==> config.mk <==
export PLATFORM = ihp-sg13g2
export DESIGN_NAME = monostable_scheduler
export DESIGN_NICKNAME = d
export VERILOG_FILES = /design/src/rtl/monostable_sched_pkg.sv /design/src/rtl/monostable_scheduler_rr_arbiter.sv /design/src/rtl/monostable_scheduler.sv
export SDC_FILE = /design/constraint.sdc
export NUM_CORES = 1
export LEC_CHECK = 0
export BUFFER_PORTS_ARGS = -buffer_cell sg13g2_buf_2
export CORE_UTILIZATION = 62
export CTS_BUF_LIST = sg13g2_buf_8 sg13g2_buf_16
export DETAILED_ROUTE_END_ITERATION = 12
export PLACE_DENSITY = 0.87
export SLEW_MARGIN = 10
export SYNTH_ARGS = -nofsm -noshare
export SYNTH_HDL_FRONTEND = slang
export SYNTH_HIERARCHICAL = 1
export SYNTH_SLANG_ARGS = --single-unit
==> constraint.sdc <==
create_clock -name clk -period 2.85 [get_ports clk]
set_input_delay 0.4275 -clock clk [delete_from_list [all_inputs] [get_ports clk]]
set_output_delay 0.4275 -clock clk [all_outputs]
set_load 0.005 [all_outputs]
==> src/rtl/monostable_sched_pkg.sv <==
// Shared types and sizing helpers for the monostable scheduler slice.
package monostable_sched_pkg;

  typedef enum logic [3:0] {
    IDLE,
    CLEAR,
    ARM,
    TRIG,
    WAIT_HI,
    WAIT_LO,
    DONE,
    FAULT,
    GAP
  } state_t;

  localparam int STATE_W = 4;

  // One shared counter times TRIG, WAIT_HI/WAIT_LO and GAP, so it must hold the largest limit.
  function automatic int cnt_width(input int timeout_cycles, input int trig_cycles,
                                   input int gap_cycles);
    int m;
    m = timeout_cycles;
    if (trig_cycles > m) m = trig_cycles;
    if (gap_cycles > m) m = gap_cycles;
    return $clog2(m + 1);
  endfunction

  // Width of the round-robin pointer; never collapses to zero bits.
  function automatic int ptr_width(input int num_req);
    return (num_req > 1) ? $clog2(num_req) : 1;
  endfunction

endpackage

==> src/rtl/monostable_scheduler_rr_arbiter.sv <==
// Combinational round-robin arbiter: first asserted request at or above the pointer wins.
module rr_arbiter
  import monostable_sched_pkg::*;
#(
  parameter int NUM_REQ = 4,
  parameter int PTR_W   = ptr_width(NUM_REQ)
) (
  input  logic [NUM_REQ-1:0] req,
  input  logic [PTR_W-1:0]   pointer,
  input  logic               enable,
  output logic [NUM_REQ-1:0] grant
);

  logic             found;
  logic [PTR_W-1:0] idx;

  // Scan NUM_REQ slots starting at the pointer, wrapping modulo NUM_REQ, and keep the first hit.
  always_comb begin
    grant = '0;
    found = 1'b0;
    idx   = '0;
    for (int k = 0; k < NUM_REQ; k++) begin
      idx = PTR_W'((int'(pointer) + k) % NUM_REQ);
      if (enable && !found && req[idx]) begin
        grant[idx] = 1'b1;
        found      = 1'b1;
      end
    end
  end

endmodule

==> src/rtl/monostable_scheduler.sv <==
// Shares one retriggerable monostable between NUM_REQ requesters: arbitrates, sequences
// clear/arm/trigger on the chip pins and watches the synchronised Q for pulse start and end.
module monostable_scheduler
  import monostable_sched_pkg::*;
#(
  parameter int NUM_REQ        = 4,
  parameter int TRIG_CYCLES    = 2,
  parameter int TIMEOUT_CYCLES = 64,
  parameter int GAP_CYCLES     = 2
) (
  input  logic               clk,
  input  logic               reset,
  input  logic [NUM_REQ-1:0] req,
  output logic [NUM_REQ-1:0] grant,
  output logic [NUM_REQ-1:0] done,
  output logic               timeout_err,
  output logic               busy,
  output logic               mono_a_n,
  output logic               mono_b,
  output logic               mono_r_n,
  input  logic               mono_q
);

  localparam int CNT_W = cnt_width(TIMEOUT_CYCLES, TRIG_CYCLES, GAP_CYCLES);
  localparam int PTR_W = ptr_width(NUM_REQ);

  localparam logic [CNT_W-1:0] CNT_MAX  = {CNT_W{1'b1}};
  localparam logic [CNT_W-1:0] TRIG_LIM = CNT_W'(TRIG_CYCLES);
  localparam logic [CNT_W-1:0] TO_LIM   = CNT_W'(TIMEOUT_CYCLES);
  localparam logic [CNT_W-1:0] GAP_LIM  = CNT_W'(GAP_CYCLES);
  localparam logic [PTR_W-1:0] PTR_LAST = PTR_W'(NUM_REQ - 1);

  state_t             state, state_nxt;
  logic [CNT_W-1:0]   cnt, cnt_nxt, cnt_inc;
  logic [PTR_W-1:0]   ptr, ptr_nxt, win_idx, ptr_inc;
  logic [NUM_REQ-1:0] owner, owner_nxt;
  logic [NUM_REQ-1:0] arb_grant;
  logic               q_meta, q_s;
  logic               in_service;

  rr_arbiter #(
    .NUM_REQ (NUM_REQ),
    .PTR_W   (PTR_W)
  ) u_arbiter (
    .req     (req),
    .pointer (ptr),
    .enable  (state == IDLE),
    .grant   (arb_grant)
  );

  // Two-flop synchroniser for the asynchronous Q output of the one-shot.
  always_ff @(posedge clk) begin
    if (reset) begin
      q_meta <= 1'b0;
      q_s    <= 1'b0;
    end else begin
      q_meta <= mono_q;
      q_s    <= q_meta;
    end
  end

  // Encode the one-hot winner as an index and form the pointer that follows it.
  always_comb begin
    win_idx = '0;
    for (int i = 0; i < NUM_REQ; i++) begin
      if (arb_grant[i]) win_idx = PTR_W'(i);
    end
    ptr_inc = (win_idx == PTR_LAST) ? '0 : win_idx + 1'b1;
  end

  // Next-state logic; the shared counter restarts on every state change and saturates.
  always_comb begin
    state_nxt = state;
    cnt_nxt   = cnt;
    owner_nxt = owner;
    ptr_nxt   = ptr;
    cnt_inc   = (cnt == CNT_MAX) ? cnt : cnt + 1'b1;
    case (state)
      IDLE: begin
        if (|arb_grant) begin
          owner_nxt = arb_grant;
          ptr_nxt   = ptr_inc;
          cnt_nxt   = '0;
          state_nxt = CLEAR;
        end
      end
      CLEAR: begin
        state_nxt = ARM;
      end
      ARM: begin
        cnt_nxt   = '0;
        state_nxt = TRIG;
      end
      TRIG: begin
        if (cnt_inc >= TRIG_LIM) begin
          cnt_nxt   = '0;
          state_nxt = WAIT_HI;
        end else begin
          cnt_nxt = cnt_inc;
        end
      end
      WAIT_HI: begin
        if (q_s) begin
          cnt_nxt   = '0;
          state_nxt = WAIT_LO;
        end else if (cnt_inc >= TO_LIM) begin
          cnt_nxt   = '0;
          state_nxt = FAULT;
        end else begin
          cnt_nxt = cnt_inc;
        end
      end
      WAIT_LO: begin
        if (!q_s) begin
          cnt_nxt   = '0;
          state_nxt = DONE;
        end else if (cnt_inc >= TO_LIM) begin
          cnt_nxt   = '0;
          state_nxt = FAULT;
        end else begin
          cnt_nxt = cnt_inc;
        end
      end
      DONE, FAULT: begin
        cnt_nxt   = '0;
        state_nxt = (GAP_CYCLES == 0) ? IDLE : GAP;
      end
      GAP: begin
        if (cnt_inc >= GAP_LIM) begin
          cnt_nxt   = '0;
          state_nxt = IDLE;
        end else begin
          cnt_nxt = cnt_inc;
        end
      end
      default: begin
        cnt_nxt   = '0;
        state_nxt = IDLE;
      end
    endcase
    in_service = state_nxt inside {CLEAR, ARM, TRIG, WAIT_HI, WAIT_LO};
  end

  // State, counter, pointer and owner registers.
  always_ff @(posedge clk) begin
    if (reset) begin
      state <= IDLE;
      cnt   <= '0;
      ptr   <= '0;
      owner <= '0;
    end else begin
      state <= state_nxt;
      cnt   <= cnt_nxt;
      ptr   <= ptr_nxt;
      owner <= owner_nxt;
    end
  end

  // Registered outputs decoded from the next state so pins change cleanly with the state.
  always_ff @(posedge clk) begin
    if (reset) begin
      grant       <= '0;
      done        <= '0;
      timeout_err <= 1'b0;
      busy        <= 1'b0;
      mono_a_n    <= 1'b1;
      mono_b      <= 1'b0;
      mono_r_n    <= 1'b0;
    end else begin
      grant       <= in_service ? owner_nxt : '0;
      done        <= (state_nxt == DONE) ? owner_nxt : '0;
      timeout_err <= (state_nxt == FAULT);
      busy        <= (state_nxt != IDLE);
      mono_a_n    <= 1'b0;
      mono_b      <= (state_nxt == TRIG);
      mono_r_n    <= !((state_nxt == CLEAR) || (state_nxt == FAULT));
    end
  end

endmodule

==> impl_metrics.toml, run 1 <==
[yosys]
yosysTopAreaCellShare_pct = 51.0
synthCells = 186
syn_area_um2 = 2980
ys_types = 26
synth_area_leaders = "dfrbpq_1 51%, nor2_1 5.8%, a21oi_1 5.8%"
synth_warnings = 4
synthTopCellsByCount = "31 x dfrbpq_1, 24 x nor2_1, 19 x a21oi_1"
synth_largest_area_cell = "dfrbpq_1"
synth_most_common_cell = "dfrbpq_1"
ys_ff_latch = 31
syn-mean-instance-area_um2 = 16.0
synthFlopType = "dfrbpq_1"
synth_seq_area_share_pct = 51.0

[critical_path]
crit_path_end_kind = "flop"
r2r_cells = 9
cpMaxStageDelayCell = "nor3_1"
crit_end = "cnt[3]"
crit_path_max_incr_delay_ns = 0.37
r2r_end = "cnt[3]"
required_ns = 2.87
crit_buf_inv = 1
cp_max_fo = 8
start_kind = "flop"
startpoint = "ptr[1]"
path_class = "flop to flop"
path_cells = "buf_1, nor2_1, a221oi_1, nor3_1, nor4_1, nor2_1, nor3_1, nor2_1, a221oi_1"
rrSetupSlack_ns = 1.08
path_depth = 9
rr_startpoint = "ptr[1]"
worst_path_most_repeated_cell = "nor2_1"
crit_arrival_ns = 1.79
crit_family = "simple AND/OR/NAND/NOR gates"

[timing]
min_period_ns = 1.77
rsz0062_at_grt = "no"
hold_viol = 0
slew_viol_final = 0
fin_setup_tns_ns = 0
setup_viol = 0
worstMarginPinSlew_ns = 0.452
post-route-period-util_pct = 62.2
max_slew_margin_pct = 82.0
setup_slack_ns = 1.08
drv_fanout = 0
fin_skew_ns = 0.00335
fmax_mhz = 565
hold_slack_ns = 0.269

[place]
dpl_cell_area_um2 = 3280
port_buffers = 19
place_hpwl_um = 3940
gp_congestion = 0.451
dp_slack_ns = 0.961

[status]
status = "completed"

[clocking]
tritoncts = "built"
root_buffer = "buf_8"
insertion_delay_ns = 0.16
clk_pin_slew_worst_paths_ns = 0.03
cts-resized-gates = 0
hold_buffers = 0
post_cts.repair.setup_buffers = 0
cts_max_level = 3
cts_buffer_depth = 2
cts_sinks = 31
cts_buffers = 9

[global_routing]
grt_pass1_wl_um = 8270
gr-total-overflow = 0
first_global_vias = 1368
grt_max_degree = 9
gr-usage-all-layers_pct = 6.94
antenna_found_initial = 0

[power_and_ir_drop]
internal_power_mw = 1.04
power_density_nw_per_um2 = 398
p_leak_nw = 77.2
combPwrFrac_pct = 23.9
swShare_pct = 25.0
power.share.clock_pct = 24.9
power_frac_seq_pct = 51.2
p_switching_mw = 0.348
ir_drop_uv = 3270

[final_layout]
drive_gt1_share_pct = 13.0
fin_area_um2 = 3500
area_delta_synth_final_pct = 17.5
nFillCells = 188
final_core_util_pct = 79.4
nets = 254
antenna_cells = 0

[detailed_routing]
wl_metal4_um = 486
wl_per_cell_um = 20.3
route.metal3.wl_um = 1970
drc = 0
dr.pass1.iters = 4
metal2_length_um = 2520
post_drt_via_cell_ratio = 5.93
vias = 1459
wl_um = 4980
first_iter_violations = 108
ant_nets = 0

[die]
dieArea_um2 = 10900
die_h_um = 104
core_area_um2 = 4410
n_tap_cell = 0
start_util_pct = 67.5
rows = 17
ios = 20
die_width_um = 104

[worst_hold_path]
hold_path_class = "flop to flop"

[job]
drv_cap = 0
-- sequential cells by signal, indices dropped and copies added, names as in the netlist --
name and count:
busy 1, cnt 6, timeout_err 1, mono_r_n 1
state 4, owner 4, mono_b 1, mono_a_n 1
done 4, grant 4, ptr 2, q_s 1
q_meta 1
-- layout by cell type, fill, tap and decap left out, types with 11 or more instances in the layout --
| cell type | n |
|---|---|
| a21oi_1 | 19 |
| dfrbpq_1 | 31 |
| buf_2 | 19 |
| nor2_1 | 24 |
| o21ai_1 | 11 |
| nor2b_1 | 11 |
| nand2_1 | 16 |
| tiehi | 31 |
| inv_1 | 16 |
-- worst reg2reg max path, stage by stage, from the launching register on --
cell      delay [ns]
dfrbpq_1        0.19
buf_1           0.16
nor2_1          0.07
a221oi_1        0.14
nor3_1          0.11
nor4_1          0.24
nor2_1          0.10
nor3_1          0.37
nor2_1          0.10
a221oi_1        0.14
-- per-layer routing --
layer,track usage (%),part of all wire (%),up-vias
Metal1,-,-,750
Metal2,18.4,50,612
Metal3,9.82,40,95
Metal4,0.717,9.8,2
Metal5,0,0.16,-
-- metrics by stage --
stage	cells	power (mW)
finish	246	1.39
global route	246	1.46
CTS	246	1.39
detailed placement	236	1.04
global placement	236	1.03
floorplan	216	0.974
-- cells by family after synthesis --
kind of cell           synth area share (%)
DFF                                    51.0
and+or+nand+nor                        26.1
AOI/OAI and AO/OA                      14.9
buffers and inverters                  7.86
other                                 0.244
-- layout make-up --
type                    instances  area [um2]  share of cell area [%]
flip-flops and latches         31        1520                    43.4
multi-input cells             131        1220                    34.8
repair buffers                 28         238                    6.79
tie cells                      31         225                    6.43
clock buffers                   9         212                    6.07
inverters                      15        81.6                    2.33
clock inverters                 1        5.44                   0.156
-- power by group through the flow --
stage	registers (mW)	clock network [mW]	logic [mW]
floorplan	0.704	0	0.271
global placement	0.715	0	0.310
detailed placement	0.718	0	0.326
CTS	0.714	0.353	0.328
global route	0.718	0.373	0.374
finish	0.713	0.347	0.333
-- worst min path at each step --
| stage | startpoint | end | slack, ns | cells past startpoint |
|---|---|---|---|---|
| CTS | q_meta | q_s | 0.27 | 1 |
| global placement | q_meta | q_s | 0.25 | 1 |
| detailed placement | q_meta | q_s | 0.27 | 1 |
| finish | q_meta | q_s | 0.27 | 1 |
| global route | q_meta | q_s | 0.28 | 1 |
| floorplan | q_meta | q_s | 0.25 | 1 |
Note: power is estimated with default switching activity, not from simulation.
==> inputs of run 2 (changes only) <==
CORE_UTILIZATION = 57   (was 62)
PLACE_DENSITY = 0.81   (was 0.87)
clock period = 1.75 ns   (was 2.85 ns; I/O delays follow)
==> run 2 against run 1 <==
- sequential power is 64% higher
- critical path depth is 1 higher
- power is 64% higher
- non-clock buffer count is 3 higher
- register-to-register slack worse by 0.86 ns
- cell area is 0.62% higher
- flip-flop and latch count stayed put
- clock power is 65% higher
- combinational power is 64% higher
- first-iteration DRC count is 13% lower
- global-route usage is 0.43 points lower
- critical path type unchanged
- critical endpoint is now cnt[4]
- largest power group unchanged
- highest routed layer unchanged
==> impl_metrics.toml, run 2 (synthesis results as in run 1) <==
[status]
status = "completed"

[die]
die_width_um = 107
n_tap_cell = 0
ios = 20
die_h_um = 107
rows = 18
core_area_um2 = 4900
dieArea_um2 = 11500
start_util_pct = 60.8

[detailed_routing]
route.metal3.wl_um = 2010
wl_um = 4920
metal2_length_um = 2470
post_drt_via_cell_ratio = 6.00
dr.pass1.iters = 4
wl_per_cell_um = 19.7
first_iter_violations = 94
drc = 0
vias = 1495
wl_metal4_um = 394
ant_nets = 0

[timing]
rsz0062_at_grt = "no"
slew_viol_final = 0
min_period_ns = 1.53
hold_viol = 0
setup_viol = 0
drv_fanout = 0
worstMarginPinSlew_ns = 0.232
post-route-period-util_pct = 87.7
max_slew_margin_pct = 90.7
fmax_mhz = 652
setup_slack_ns = 0.216
fin_skew_ns = 0.00273
fin_setup_tns_ns = 0

[clocking]
cts_sinks = 31
cts_buffer_depth = 2
root_buffer = "buf_8"
hold_buffers = 0
cts_buffers = 9
post_cts.repair.setup_buffers = 0
cts_max_level = 3
tritoncts = "built"
clk_pin_slew_worst_paths_ns = 0.03
cts-resized-gates = 0
insertion_delay_ns = 0.17

[place]
dp_slack_ns = 0.200
dpl_cell_area_um2 = 3300
gp_congestion = 0.453
port_buffers = 19
place_hpwl_um = 3810

[final_layout]
fin_area_um2 = 3520
area_delta_synth_final_pct = 18.2
drive_gt1_share_pct = 12.9
register_area_um2 = 1520
largest_reg_flops = 6
mostFrequentLayoutCells = "31 x dfrbpq_1, 31 x tiehi, 24 x nor2_1, 19 x a21oi_1, 19 x buf_2"
nFillCells = 228
nets = 257
multi_input_comb_area_um2 = 1220
antenna_cells = 0
top_register = "cnt"
final_core_util_pct = 71.9

[critical_path]
cp_max_fo = 7
required_ns = 1.77
crit_path_end_kind = "flop"
startpoint = "ptr[1]"
path_class = "flop to flop"
crit_arrival_ns = 1.56
start_kind = "flop"
rr_startpoint = "ptr[1]"

[global_routing]
first_global_vias = 1477
grt_pass1_wl_um = 8140
grt_max_degree = 9
gr-total-overflow = 0
antenna_found_initial = 0
gr-usage-all-layers_pct = 6.51

[power_and_ir_drop]
p_total_mw = 2.29
ir_drop_uv = 4260
p_leak_nw = 104
power_density_nw_per_um2 = 649

[worst_hold_path]
hold_path_class = "primary input to flop"
hp-start = "mono_q"

[job]
drv_cap = 0
[run 2: final cells by class]
class | instances | area share (%)
clock buffers | 9 | 6.03
repair buffers | 31 | 7.37
inverters | 15 | 2.32
multi-input cells | 131 | 34.6
flip-flops and latches | 31 | 43.1
tie cells | 31 | 6.39
clock inverters | 1 | 0.155
[run 2: path summary, 6_finish.rpt]
path	cells past startpoint	endpoint	slack, ns
setup reg to reg	10	cnt[4]	0.22
setup / recovery	10	cnt[4]	0.22
hold reg to reg	1	q_s	0.26
hold / removal	2	q_meta	0.24
[run 2: where the power goes]
group	switching [mW]	internal [mW]	total (mW)
clock	0.195	0.378	0.573
sequential	0.0556	1.11	1.17
combinational	0.326	0.218	0.545
[run 2: critical path: stages, from the launching register on]
cell	delay (ns)
dfrbpq_1	0.24
buf_1	0.14
inv_1	0.04
a21oi_1	0.07
a21oi_1	0.13
nor4_1	0.22
nor2_1	0.11
nor3_1	0.10
buf_1	0.16
nor2_1	0.06
a221oi_1	0.13
[run 2: layer usage]
metal   global-route usage (%)  part of all wire [%]
Metal3                    9.51                    41
Metal2                    17.2                    50
Metal4                   0.341                   8.0
Metal5                       0                  0.79
[run 2: through the flow]
step	std cells	hold slack [ns]
5_1_grt	249	0.237
4_1_cts	249	0.239
3_5_place_dp	239	0.254
6_report	249	0.243
2_1_floorplan	216	0.246
3_3_place_gp	239	0.250
==> inputs of run 3 (changes only) <==
PLACE_DENSITY = 0.78   (was 0.81)
==> run 3 against run 2 <==
- non-clock buffer count down 1
- routed wire length fell by 2.7%
- die area unchanged
- power hardly changed
- combinational power rose by 0.9%
- sequential share of layout area about the same
- global-route usage down 0.28 points
- flip-flop and latch count is the same
- cell area increased by 0.10%
- critical path type unchanged
==> impl_metrics.toml, run 3 (synthesis results as in run 1) <==
[status]
status = "completed"

[detailed_routing]
route.metal3.wl_um = 2080
maxUsedRoutingLayer = "Metal4"
ant_nets = 0
first_iter_violations = 86
wl_per_cell_um = 19.3
post_drt_via_cell_ratio = 5.82
wl_metal4_um = 221
wl_um = 4780
drc = 0
metal2_length_um = 2480
vias = 1444
dr.pass1.iters = 4

[clocking]
root_buffer = "buf_8"
cts_buffer_depth = 2
post_cts.repair.setup_buffers = 0
cts_buffers = 9
clk_pin_slew_worst_paths_ns = 0.02
cts-resized-gates = 0
cts_sinks = 31
insertion_delay_ns = 0.16
cts_max_level = 3
tritoncts = "built"
hold_buffers = 0

[worst_hold_path]
hp-start = "reset"
hold_path_class = "primary input to flop"

[die]
start_util_pct = 60.8
n_tap_cell = 0
die_width_um = 107
ios = 20
rows = 18
die_h_um = 107
core_area_um2 = 4900
dieArea_um2 = 11500

[global_routing]
gr-usage-all-layers_pct = 6.23
gr-total-overflow = 0
grt_max_degree = 9
antenna_found_initial = 0
first_global_vias = 1410
grt_pass1_wl_um = 7890

[place]
place_hpwl_um = 3620
port_buffers = 19
gp_congestion = 0.451
dp.cells = 238

[power_and_ir_drop]
swShare_pct = 25.1
p_leak_nw = 106
internal_power_mw = 1.71
ir_drop_uv = 3860
p_switching_mw = 0.573
power.share.clock_pct = 24.8
combPwrFrac_pct = 24.1
power_frac_seq_pct = 51.1
power_density_nw_per_um2 = 648

[timing]
drv_fanout = 0
fin_skew_ns = 0.00126
worstMarginPinSlew_ns = 0.237
min_period_ns = 1.50
slew_viol_final = 0
rsz0062_at_grt = "no"
max_slew_margin_pct = 90.5
post-route-period-util_pct = 85.8
setup_viol = 0
hold_viol = 0
fmax_mhz = 666
fin_setup_tns_ns = 0

[final_layout]
register_area_um2 = 1520
layout.cells.non_filler = 248
largest_reg_flops = 6
drive_gt1_share_pct = 13.3
mostFrequentLayoutCells = "31 x dfrbpq_1, 31 x tiehi, 24 x nor2_1, 19 x a21oi_1, 19 x buf_2"
top_register = "cnt"
nets = 256
area_delta_synth_final_pct = 18.3
nFillCells = 229
antenna_cells = 0
multi_input_comb_area_um2 = 1230

[critical_path]
crit_arrival_ns = 1.54
crit_path_max_incr_delay_ns = 0.25
startpoint = "state[0]"
cp_max_fo = 8
path_class = "flop to flop"
rr_startpoint = "state[0]"
cpMaxStageDelayCell = "dfrbpq_1"
required_ns = 1.79
start_kind = "flop"
rrSetupSlack_ns = 0.25
crit_path_end_kind = "flop"
path_cells = "nor4_2, nand3_1, a21oi_1, nor4_2, nor2_1, nor3_1, buf_1, nand3b_1, a21oi_1"

[job]
drv_cap = 0
-- run 3: final timing paths --
kind	end	cells past startpoint
setup / recovery	cnt[5]	9
hold / removal	mono_a_n	1
setup reg to reg	cnt[5]	9
hold reg to reg	q_s	1
-- run 3: cell type report --
class | count | share of cell area [%]
Multi-Input combinational cell | 131 | 34.9
Clock inverter | 1 | 0.154
Inverter | 15 | 2.32
Timing Repair Buffer | 30 | 7.15
Clock buffer | 9 | 6.02
Tie cell | 31 | 6.38
Sequential cell | 31 | 43.1
-- run 3: per-layer routing --
| metal | up-vias | track usage [%] |
|---|---|---|
| Metal5 | - | 0 |
| Metal4 | 0 | 0 |
| Metal3 | 40 | 9.57 |
| Metal2 | 650 | 16.1 |
| Metal1 | 754 | - |
-- run 3: stage by stage --
step                      total power [mW]  setup slack (ns)  hold slack, ns  utilization (%)  instance area (um2)
after floorplan                       1.59             0.163           0.246                -                 3200
after global placement                1.69             0.260           0.257             67.3                 3300
after detailed placement              1.71             0.178           0.255             67.3                 3300
after CTS                             2.28             0.208           0.237             71.7                 3510
after global routing                  2.40            0.0882           0.242             72.0                 3530
final                                 2.29             0.248           0.244             72.0                 3530
-- run 3: critical path, delay by kind of cell (launching register included) --
family / cells / cell delay, ns
AND/OR/NAND/NOR: 6 / 0.72
buffers and inverters: 1 / 0.13
AO/OA/AOI/OAI: 2 / 0.27
flip-flops: 1 / 0.25
-- run 3: power by group through the flow --
stage	clock (mW)	sequential (mW)	combinational, mW
2_1_floorplan	0	1.15	0.441
3_3_place_gp	0	1.17	0.520
3_5_place_dp	0	1.17	0.533
4_1_cts	0.581	1.17	0.537
5_1_grt	0.611	1.18	0.615
6_report	0.568	1.17	0.550
